**src/rtl/wb_pkg.sv**
```systemverilog
// Shared types and constants for the writeback stage.
package wb_pkg;
  localparam int WB_DEPTH = 2;

  typedef struct packed {
    logic [4:0]  rd;
    logic [31:0] data;
  } wb_entry_t;
endpackage

```
**src/rtl/wb_fifo.sv**
```systemverilog
// Two-entry result FIFO: registered head/tail pointers and a 0..2 occupancy count.
module wb_fifo
  import wb_pkg::*;
(
  input  logic       clk,
  input  logic       rst,
  input  logic       push_i,
  input  wb_entry_t  push_data_i,
  input  logic       pop_i,
  output logic [1:0] count_o,
  output wb_entry_t  head_o
);
  wb_entry_t  mem_q [WB_DEPTH];
  logic       head_q, tail_q;
  logic [1:0] count_q;

  // One-bit pointers wrap 1->0 on increment.
  always_ff @(posedge clk) begin
    if (rst) begin
      head_q  <= 1'b0;
      tail_q  <= 1'b0;
      count_q <= 2'd0;
    end else begin
      if (push_i) tail_q <= tail_q + 1'b1;
      if (pop_i)  head_q <= head_q + 1'b1;
      unique case ({push_i, pop_i})
        2'b10:   count_q <= count_q + 2'd1;
        2'b01:   count_q <= count_q - 2'd1;
        default: count_q <= count_q;
      endcase
    end
  end

  always_ff @(posedge clk) begin
    if (push_i) mem_q[tail_q] <= push_data_i;
  end

  assign count_o = count_q;
  assign head_o  = mem_q[head_q];
endmodule

```
**src/rtl/wb_stage.sv**
```systemverilog
// Writeback stage: LSU-priority arbitration, 2-deep queue, registered RF write port.
// Optional WB_BYPASS_EN forwards the in-flight write to the rs1/rs2 operand paths.
module wb_stage
  import wb_pkg::*;
(
  input  logic        clk,
  input  logic        rst,
  input  logic        alu_valid,
  output logic        alu_ready,
  input  logic [4:0]  alu_rd,
  input  logic [31:0] alu_data,
  input  logic        lsu_valid,
  output logic        lsu_ready,
  input  logic [4:0]  lsu_rd,
  input  logic [31:0] lsu_data,
  input  logic        hold,
  output logic [4:0]  rd,
  output logic [31:0] rd_d,
  output logic        wr,
  output logic        busy,
  input  logic [4:0]  rs1,
  input  logic [4:0]  rs2,
  input  logic [31:0] rs1_rf,
  input  logic [31:0] rs2_rf,
  output logic [31:0] rs1_fwd,
  output logic [31:0] rs2_fwd
);
  logic [1:0]  count;
  wb_entry_t   head, in_e;
  logic        lsu_push, alu_push, push, pop, thru, fifo_push;
  logic        wr_q;
  logic [4:0]  rd_q;
  logic [31:0] data_q;

  // Full means not ready, even if the head drains this same cycle.
  assign lsu_ready = !rst && (count < 2'(WB_DEPTH));
  assign alu_ready = lsu_ready && !lsu_valid;
  assign lsu_push  = lsu_valid && lsu_ready;
  assign alu_push  = alu_valid && alu_ready;
  assign push      = lsu_push || alu_push;
  assign in_e      = lsu_push ? wb_entry_t'{rd: lsu_rd, data: lsu_data}
                              : wb_entry_t'{rd: alu_rd, data: alu_data};

  assign pop       = !hold && (count != 2'd0);
  assign thru      = !hold && (count == 2'd0) && push;
  assign fifo_push = push && !thru;

  wb_fifo u_fifo (
    .clk         (clk),
    .rst         (rst),
    .push_i      (fifo_push),
    .push_data_i (in_e),
    .pop_i       (pop),
    .count_o     (count),
    .head_o      (head)
  );

  // rd==0 entries are consumed but never raise the write enable.
  always_ff @(posedge clk) begin
    if (rst) begin
      wr_q   <= 1'b0;
      rd_q   <= 5'd0;
      data_q <= 32'd0;
    end else begin
      wr_q <= 1'b0;
      if (pop) begin
        rd_q   <= head.rd;
        data_q <= head.data;
        wr_q   <= (head.rd != 5'd0);
      end else if (thru) begin
        rd_q   <= in_e.rd;
        data_q <= in_e.data;
        wr_q   <= (in_e.rd != 5'd0);
      end
    end
  end

  assign wr   = wr_q;
  assign rd   = rd_q;
  assign rd_d = data_q;
  assign busy = (count != 2'd0) || wr_q;

`ifdef WB_BYPASS_EN
  assign rs1_fwd = (wr_q && (rd_q == rs1) && (rs1 != 5'd0)) ? data_q : rs1_rf;
  assign rs2_fwd = (wr_q && (rd_q == rs2) && (rs2 != 5'd0)) ? data_q : rs2_rf;
`else
  assign rs1_fwd = rs1_rf;
  assign rs2_fwd = rs2_rf;
`endif
endmodule

```
**config.mk**
```make
export PLATFORM = asap7
export DESIGN_NAME = wb_stage
export DESIGN_NICKNAME = d
export VERILOG_FILES = /design/src/rtl/wb_pkg.sv /design/src/rtl/wb_fifo.sv /design/src/rtl/wb_stage.sv
export SDC_FILE = /design/constraint.sdc
export NUM_CORES = 1
export LEC_CHECK = 0
export BUFFER_PORTS_ARGS = -buffer_cell BUFx2_ASAP7_75t_R
export CORE_ASPECT_RATIO = 0.8
export CORE_MARGIN = 1
export CORE_UTILIZATION = 51
export CORNER = BC
export CTS_CLUSTER_DIAMETER = 15
export DETAILED_ROUTE_END_ITERATION = 12
export PLACE_DENSITY = 0.79
export SETUP_SLACK_MARGIN = 20.0
export SYNTH_ARGS = -nofsm -noshare
export SYNTH_HDL_FRONTEND = slang
export SYNTH_SLANG_ARGS = --single-unit
```
**constraint.sdc**
```tcl
# times in ps, capacitances in fF
create_clock -name clk -period 210 [get_ports clk]
set_input_delay 21 -clock clk [delete_from_list [all_inputs] [get_ports clk]]
set_output_delay 21 -clock clk [all_outputs]
set_load 10 [all_outputs]
```
==> metrics.cfg, run 1 <==
[finish]
drive_gt1_share_pct=48.11
fin_cells=932
area_growth_pct=15.13
final_cell_mix=BUFx2 (147), NAND2x1 (116), DFFHQNx1 (115)
nets=986
fillCellCount=836
diodes=0
final_common_cell=BUFx2

[power]
total_power_uw=3290
ir_drop_v=0.01307
power.density_nw_per_um2=31640
p_leak_uw=0.06734

[grt]
grt_pass1_vias=6491
grt_max_degree=38
grt_use_total_pct=9.756
gr-total-overflow=0
grt_pass1_wl_um=3006

[drt]
viasPerCell=7.127
post-route-drc-count=0
ant_nets=0
vias=6642
detail_route.wl_per_cell_um=2.020
wl_um=1883
drtIter0Drc=222
firstDrtPassIters=5

[worst_setup_path]
critical-path-max-stage-delay_ps=50
r2r_slack_ps=15
path_buf_inv=3
slowest_stage=DFFHQNx2
start_kind=flop
criticalPathCategory=flop to primary output
endpoint_kind=primary output
cp_data_arrival_time_ps=176
r2r_start=u_fifo.count_o[1]
crit_chain=BUFx3 > BUFx6f > AND3x1 > BUFx6f
critPathMaxFanout=6
r2r_end=rd[3]
cpMostUsedCell=BUFx6f
worstRegToRegCells=7
timing.critical_path.required_ps=189
crit_family=flip-flops

[synth]
ys_seq_area_share_pct=37.77
postSynthCellCount=736
ys_types=28
synth-seq-cells=117
syn_avg_cell_area_um2=0.1227
synth-warning-count=1
synth_top_area_cell=DFFHQNx1
synth_fp_nets=889
ys_top_cells_by_area=DFFHQNx1 (38%), OA21x2 (13%), NAND2x1 (11%)
synthArstFlopShare_pct=0
synth_area_um2=90.32
synthFlopType=DFFHQNx1
synth_top_area_share_pct=37.77

[clock_network]
root_buffer=BUFx4
clk_pin_slew_ps=10
cts_buffers=17
cts_buffer_depth=2
clock-sinks=117
insertion_delay_ps=60
cts_tree=done
h-tree-depth=4

[hold_path]
hold_class=primary input to flop
whs_endpoint=wr
hold-path-cell-count=4
worstHoldStart=hold

[placed_design]
post-dp-hpwl_um=1309
io_buffers=119
dp_cells=850
gp_congestion=0.5803

[floorplan]
die_h_um=13.90
initial_core_util_pct=52.39
core_area_um2=172.4
ios=258
rows=43
fp.dieW_um=16.88
die-area_um2=234.6

[job]
maxCapViolCount=0

[sta]
hold_violations=0
max_freq_ghz=5.064
drv_slew=0
skew_ps=3.242
finalCritPeriodShare_pct=94.04
final.setup.tns_ps=0
setup_viol=0
tightest_slew_ps=91.38
max_slew_margin_pct=71.44
post-route-min-period_ps=197.5
rsz0062_at_grt=true

[outcome]
status=complete, no violations

## flip-flops by register name, summed over array words and instances (netlist names), named ones only
register / count
rd_d: 32
wr: 1
rd: 5
u_fifo.count_o: 2
u_fifo.head_q: 1
u_fifo.tail_q: 1
u_fifo.mem_q: 74
## per-stage QoR
stage / hold WS, ps / area, um2 / util [%] / setup slack (ps)
final: 1.669 / 104.0 / 60.31 / 12.51
after CTS: 0.1468 / 103.2 / 59.85 / 14.73
after detailed placement: 40.14 / 94.26 / 54.67 / 3.804
after global routing: 0.03458 / 104.0 / 60.31 / 7.268
after floorplan: 28.40 / 90.32 / - / 31.32
after global placement: 39.78 / 94.26 / 54.67 / 7.086
## what timing repair did
action | CTS | global route
cloned | 0 | 1
gates resized for setup | 11 | 13
setup buffers | 17 | 3
hold buffers | 28 | 1
endpoints found under the setup margin | 100 | 73
endpoints found under the hold margin | 49 | 1
pin swaps | 15 | 8
## area by class of cell
type	count	area, um2	area share, %
Inverter	86	3.849	3.702
Clock buffer	27	4.797	4.613
Sequential cell	117	34.15	32.84
Multi-Input combinational cell	413	42.12	40.51
Timing Repair Buffer	198	16.17	15.55
Clock inverter	5	0.3937	0.3786
Tap cell	86	2.508	2.412
## report_power, final
part | switching [uW] | internal, uW
registers | 164 | 1220
logic | 438 | 484
clock network | 358 | 626
## worst reg2reg max path, delay by kind of cell, from the launching register on
kind,cells,stage delay [ps]
AND/OR/NAND/NOR,1,33
AO/OA/AOI/OAI,3,52
buffers and inverters,3,52
flip-flops,1,50
## kinds of logic after synthesis
logic type / count (synthesis) / synth area share (%)
DFF: 117 / 37.77
AOI/OAI and AO/OA: 232 / 27.94
buffers and inverters: 206 / 15.71
and+or+nand+nor: 179 / 18.22
xor gates and xnor gates: 2 / 0.3551
## worst max path at each step
stage                      startpoint                   to  slack, ps  cells after the start
global placement    u_fifo.count_o[1]  u_fifo.mem_q[1][12]          7                      6
global route        u_fifo.count_o[1]            alu_ready          7                      4
finish              u_fifo.count_o[1]            alu_ready         13                      4
floorplan           u_fifo.count_o[0]  u_fifo.mem_q[1][33]         31                      6
CTS                 u_fifo.count_o[1]             rd_d[13]         15                      7
detailed placement  u_fifo.count_o[1]  u_fifo.mem_q[1][11]          4                      6
## cell usage after synthesis, drive strengths merged (4+ instances only)
master	n
AND2	5
AND4	37
AO21	37
AO22	37
BUF	120
DFFHQN	117
INV	86
NAND2	117
NOR2	5
OA21	113
OA211	38
OR3	4
OR4	5
## layer usage
metal / GRT usage, % / wire length [um] / up-vias
M1: - / - / 2614
M2: 22.09 / 707 / 3442
M3: 18.15 / 862 / 388
M4: 3.762 / 213 / 174
M5: 3.789 / 96 / 24
M6: 0.3757 / 3 / 0
M7: 0 / 0 / -
Power figures use the tool's default switching activity.
==> run 2: changes to the inputs <==
- CORE_ASPECT_RATIO: 0.8 -> 1.5
- CTS_CLUSTER_DIAMETER: 15 -> unset
- REMOVE_ABC_BUFFERS: unset -> 1
==> run 2 against run 1 <==
  * Cell area up 2.1%
  * Non-clock buffer count is 6 higher
  * Critical path depth is the same
  * Count of clock-buffer cells in the layout down 5
  * Register-to-register slack better by 2 ps
  * Clock skew increased by 0.58 ps
  * Final cell count increased by 4.3%
  * Global-route usage up 1.1 points
  * Critical endpoint is now busy
  * Highest routed layer is now M7
==> metrics.cfg, run 2 (synthesis gave the netlist of run 1 again) <==
[worst_setup_path]
critPathMaxFanout=5
timing.critical_path.required_ps=189
slowest_stage=DFFHQNx2
critical-path-max-stage-delay_ps=48
criticalPathCategory=flop to primary output
cpMostUsedCell=BUFx6f
cp_data_arrival_time_ps=172
endpoint_kind=primary output
crit_chain=BUFx6f > AND2x4 > NAND2x2 > BUFx6f
start_kind=flop

[sta]
drv_slew=0
worst_slack_ps=17.00
max_slew_margin_pct=79.31
setup_viol=0
rsz0062_at_grt=true
hold_violations=0
tightest_slew_ps=66.21
final.setup.tns_ps=0
finalCritPeriodShare_pct=91.90
skew_ps=3.825
post-route-min-period_ps=193.0
max_freq_ghz=5.181

[grt]
grt_use_total_pct=10.84
grt_max_degree=48
grt_pass1_wl_um=3265
grt_pass1_vias=6581
gr-total-overflow=0

[placed_design]
pre_cts_ws_ps=18.17
io_buffers=119
gp_congestion=0.5273
dpl_cell_area_um2=95.25
dp_cells=882
post-dp-hpwl_um=1543

[clock_network]
cts_tree=done
cts_buffer_depth=2
cts_buffers=17
clk_pin_slew_ps=12
insertion_delay_ps=61
clock-sinks=117
root_buffer=BUFx4
h-tree-depth=4

[floorplan]
initial_core_util_pct=51.62
rows=60
core_area_um2=175.0
fp.dieW_um=12.87
die_h_um=18.30
die-area_um2=235.4
ios=258

[drt]
viasPerCell=7.080
wl_um=2187
ant_nets=0
detail_route.wl_per_cell_um=2.250
post-route-drc-count=0
vias=6882
firstDrtPassIters=4
drtIter0Drc=114

[power]
power.density_nw_per_um2=32080
p_sw_share_pct=29.84
clock_power_share_pct=32.1
p_switching_uw=1016
internal_power_uw=2389
pwr-share-comb_pct=27.3
ir_drop_v=0.01160
pwr-share-seq_pct=40.6
p_leak_uw=0.06852

[finish]
fin_cells=972
drive_gt1_share_pct=48.47
final_cell_mix=BUFx2 (159), DFFHQNx1 (116), NAND2x1 (115)
regMostFlops=u_fifo.mem_q
largest_register_ffs=74
nets=992
area_growth_pct=17.53
diodes=0
final_common_cell=BUFx2
final_area_um2=106.2

[hold_path]
hold_class=primary input to flop

[outcome]
status=complete, no violations

[job]
maxCapViolCount=0

run 2: final timing paths:
kind	start	to	slack (ps)	depth (start not counted)
hold reg to reg	u_fifo.mem_q[0][2]	u_fifo.mem_q[0][2]	46	2
setup reg to reg	u_fifo.count_o[1]	rd_d[8]	17	7
setup / recovery	u_fifo.count_o[1]	busy	17	4
hold / removal	lsu_rd[2]	u_fifo.mem_q[0][34]	2	5
run 2: critical path, delay by kind of cell (launching register included):
kind / cells / cell delay (ps)
buffers and inverters: 2 / 37
flip-flops: 1 / 48
AND/OR/NAND/NOR: 2 / 24
run 2: layout make-up:
class	instances	area, um2
clock buffer	22	4.826
multi-input combinational	413	42.24
tap	120	3.499
inverter	86	3.849
fill	844	68.80
sequential	117	34.13
timing repair buffer	204	16.64
clock inverter	10	0.9769
run 2: through the flow:
step	hold slack (ps)	power, uW	util (%)
finish	1.744	3406	60.68
global route	0.3844	3481	60.68
CTS	0.5511	3394	59.84
detailed placement	39.31	2289	54.44
global placement	39.01	2267	54.44
floorplan	15.73	2131	-
run 2: metal layers:
metal  up-vias  GRT usage, %  share of wire [%]  wire [um]
M5          68         5.941                8.6        188
M3         393         20.66                 46       1009
M2        3577         19.65                 29        640
M6          26         2.560                2.2         49
M7           -         1.376                1.4         30
M4         192         4.906                 12        269
M1        2626             -                  -          -
run 2: timing repair:
item                                    CTS  global route
setup buffers                             2            13
gates cloned                              1             1
endpoints found under the setup margin   11            29
hold buffers                             39             2
endpoints found under the hold margin    73             3
pin swaps                                 1            12
gates resized for setup                  18             6
run 2: power by group through the flow:
stage	Clock [uW]	Combinational, uW	Sequential, uW
floorplan	0	734	1400
global placement	0	866	1400
detailed placement	0	882	1410
CTS	1100	914	1380
global route	1120	963	1400
finish	1090	929	1380
==> run 3: changes to the inputs <==
- CORE_ASPECT_RATIO: 1.5 -> 1.75
- PLACE_DENSITY: 0.79 -> 0.82
==> run 3 against run 2 <==
  * Utilization rose by 0.54 points
  * Non-clock buffer count decreased by 11
  * Via count fell by 1.8%
  * Clock skew rose by 0.37 ps
  * Flip-flop and latch count is the same
  * Critical path depth rose by 3
  * Critical endpoint is now rd_d[9]
==> metrics.cfg, run 3 (synthesis gave the netlist of run 1 again) <==
[hold_path]
whs_endpoint=u_fifo.mem_q[1][26]
hold_class=primary input to flop
hold-path-cell-count=4
worstHoldStart=lsu_data[26]

[clock_network]
cts_buffers=17
clock-sinks=117
cts_buffer_depth=2
cts_tree=done
clk_pin_slew_ps=12
h-tree-depth=4
insertion_delay_ps=61
root_buffer=BUFx4

[sta]
skew_ps=4.198
whs_ps=1.524
hold_violations=0
setup_viol=0
max_freq_ghz=5.139
rsz0062_at_grt=true
worst_slack_ps=15.42
drv_slew=0
max_slew_margin_pct=81.14
finalCritPeriodShare_pct=92.66
tightest_slew_ps=60.34
final.setup.tns_ps=0
post-route-min-period_ps=194.6

[worst_setup_path]
critPathMaxFanout=13
crit_chain=BUFx3 > INVx3 > OR3x2 > BUFx6f > AO21x2 > AO22x1 > OA21x2
critical-path-max-stage-delay_ps=49
timing.critical_path.required_ps=265
cp.depth=7
slowest_stage=DFFHQNx2
crit_family=compound AO/OA/AOI/OAI gates
criticalPathCategory=flop to flop
r2r_end=rd_d[9]
worstRegToRegCells=7
r2r_slack_ps=15
path_buf_inv=3
cp_data_arrival_time_ps=249
r2r_start=u_fifo.count_o[1]
start_kind=flop
endpoint_kind=flop

[drt]
ant_nets=0
firstDrtPassIters=4
viasPerCell=6.973
drtIter0Drc=149
detail_route.wl_per_cell_um=2.109
m2_length_um=634
post-route-drc-count=0
dr_wl_m3_um=968
wl_m4_um=210
vias=6757
wl_um=2044

[grt]
grt_max_degree=39
grt_pass1_wl_um=3131
gr-total-overflow=0
grt_use_total_pct=10.31
grt_pass1_vias=6481

[finish]
diodes=0
drive_gt1_share_pct=48.16
area_growth_pct=17.00
final_cell_mix=BUFx2 (152), NAND2x1 (115), DFFHQNx1 (115)
largest_register_ffs=74
final_common_cell=BUFx2
regMostFlops=u_fifo.mem_q
nets=981
fin_cells=969
fin_util_pct=61.22

[floorplan]
core_area_um2=172.6
rows=64
fp.dieW_um=12.06
die_h_um=19.60
initial_core_util_pct=52.32
ios=258
die-area_um2=236.4

[job]
maxCapViolCount=0

[outcome]
status=complete, no violations

[placed_design]
io_buffers=119
gp_congestion=0.5279
dp_cells=891
pre_cts_ws_ps=10.61
post-dp-hpwl_um=1422

[power]
ir_drop_v=0.009423
p_leak_uw=0.06768
power.density_nw_per_um2=31420

## run 3: changes by cell type in the layout (fill, tap and decap cells not counted), moves of 2 or more
cell	before	now
BUFx3	26	22
BUFx4f	1	3
CKINVDCx5p33	0	2
INVx6	3	1
BUFx2	159	152
BUFx6f	19	16
## run 3: area by class of cell
type,instances,area (um2)
clock inverters,11,1.458
repair buffers,193,15.88
clock buffers,21,4.345
multi-input cells,413,42.25
flip-flops and latches,117,34.15
inverters,86,3.864
fillers,866,66.95
well taps,128,3.732
## run 3: routing by layer
layer | track usage [%] | part of all wire (%) | up-vias
M2 | 18.55 | 31 | 3492
M1 | - | - | 2604
M4 | 4.233 | 10 | 186
M6 | 2.427 | 2.3 | 28
M3 | 20.58 | 47 | 375
M7 | 1.050 | 1.1 | -
M5 | 5.018 | 8.0 | 72
## run 3: through the flow
step,cell area [um2],total power (uW)
final,105.7,3320
after global routing,105.7,3403
after CTS,104.8,3313
after detailed placement,95.40,2278
after global placement,95.40,2269
after floorplan,79.97,2131
## run 3: what timing repair did
action | CTS | global route
setup buffers | 7 | 3
hold endpoints to repair | 65 | 0
pin swaps | 5 | 5
gates cloned | 0 | 1
endpoints found under the setup margin | 37 | 73
hold buffers | 35 | 0
gates resized for setup | 18 | 17
## run 3: how the worst max path moves through the flow
stage          slack (ps)         startpoint                   to
6_report               15  u_fifo.count_o[1]              rd_d[9]
5_1_grt                13  u_fifo.count_o[1]              rd_d[9]
4_1_cts                18  u_fifo.count_o[1]              rd_d[9]
3_5_place_dp           11  u_fifo.count_o[1]              rd_d[9]
3_3_place_gp           12  u_fifo.count_o[1]              rd_d[9]
2_1_floorplan        -191  u_fifo.count_o[1]  u_fifo.mem_q[1][34]
## run 3: worst reg2reg max path, stage by stage (launching register included)
cell and delay [ps]:
DFFHQNx2 49, BUFx3 18, INVx3 6, OR3x2 29, BUFx6f 19, AO21x2 31
AO22x1 20, OA21x2 17
## run 3: power breakdown
group | switching (uW) | leakage (uW) | internal [uW]
Sequential | 165 | 0.0177 | 1220
Combinational | 432 | 0.0450 | 481
Clock | 406 | 0.00497 | 618
Total | 1000 | 0.0677 | 2320
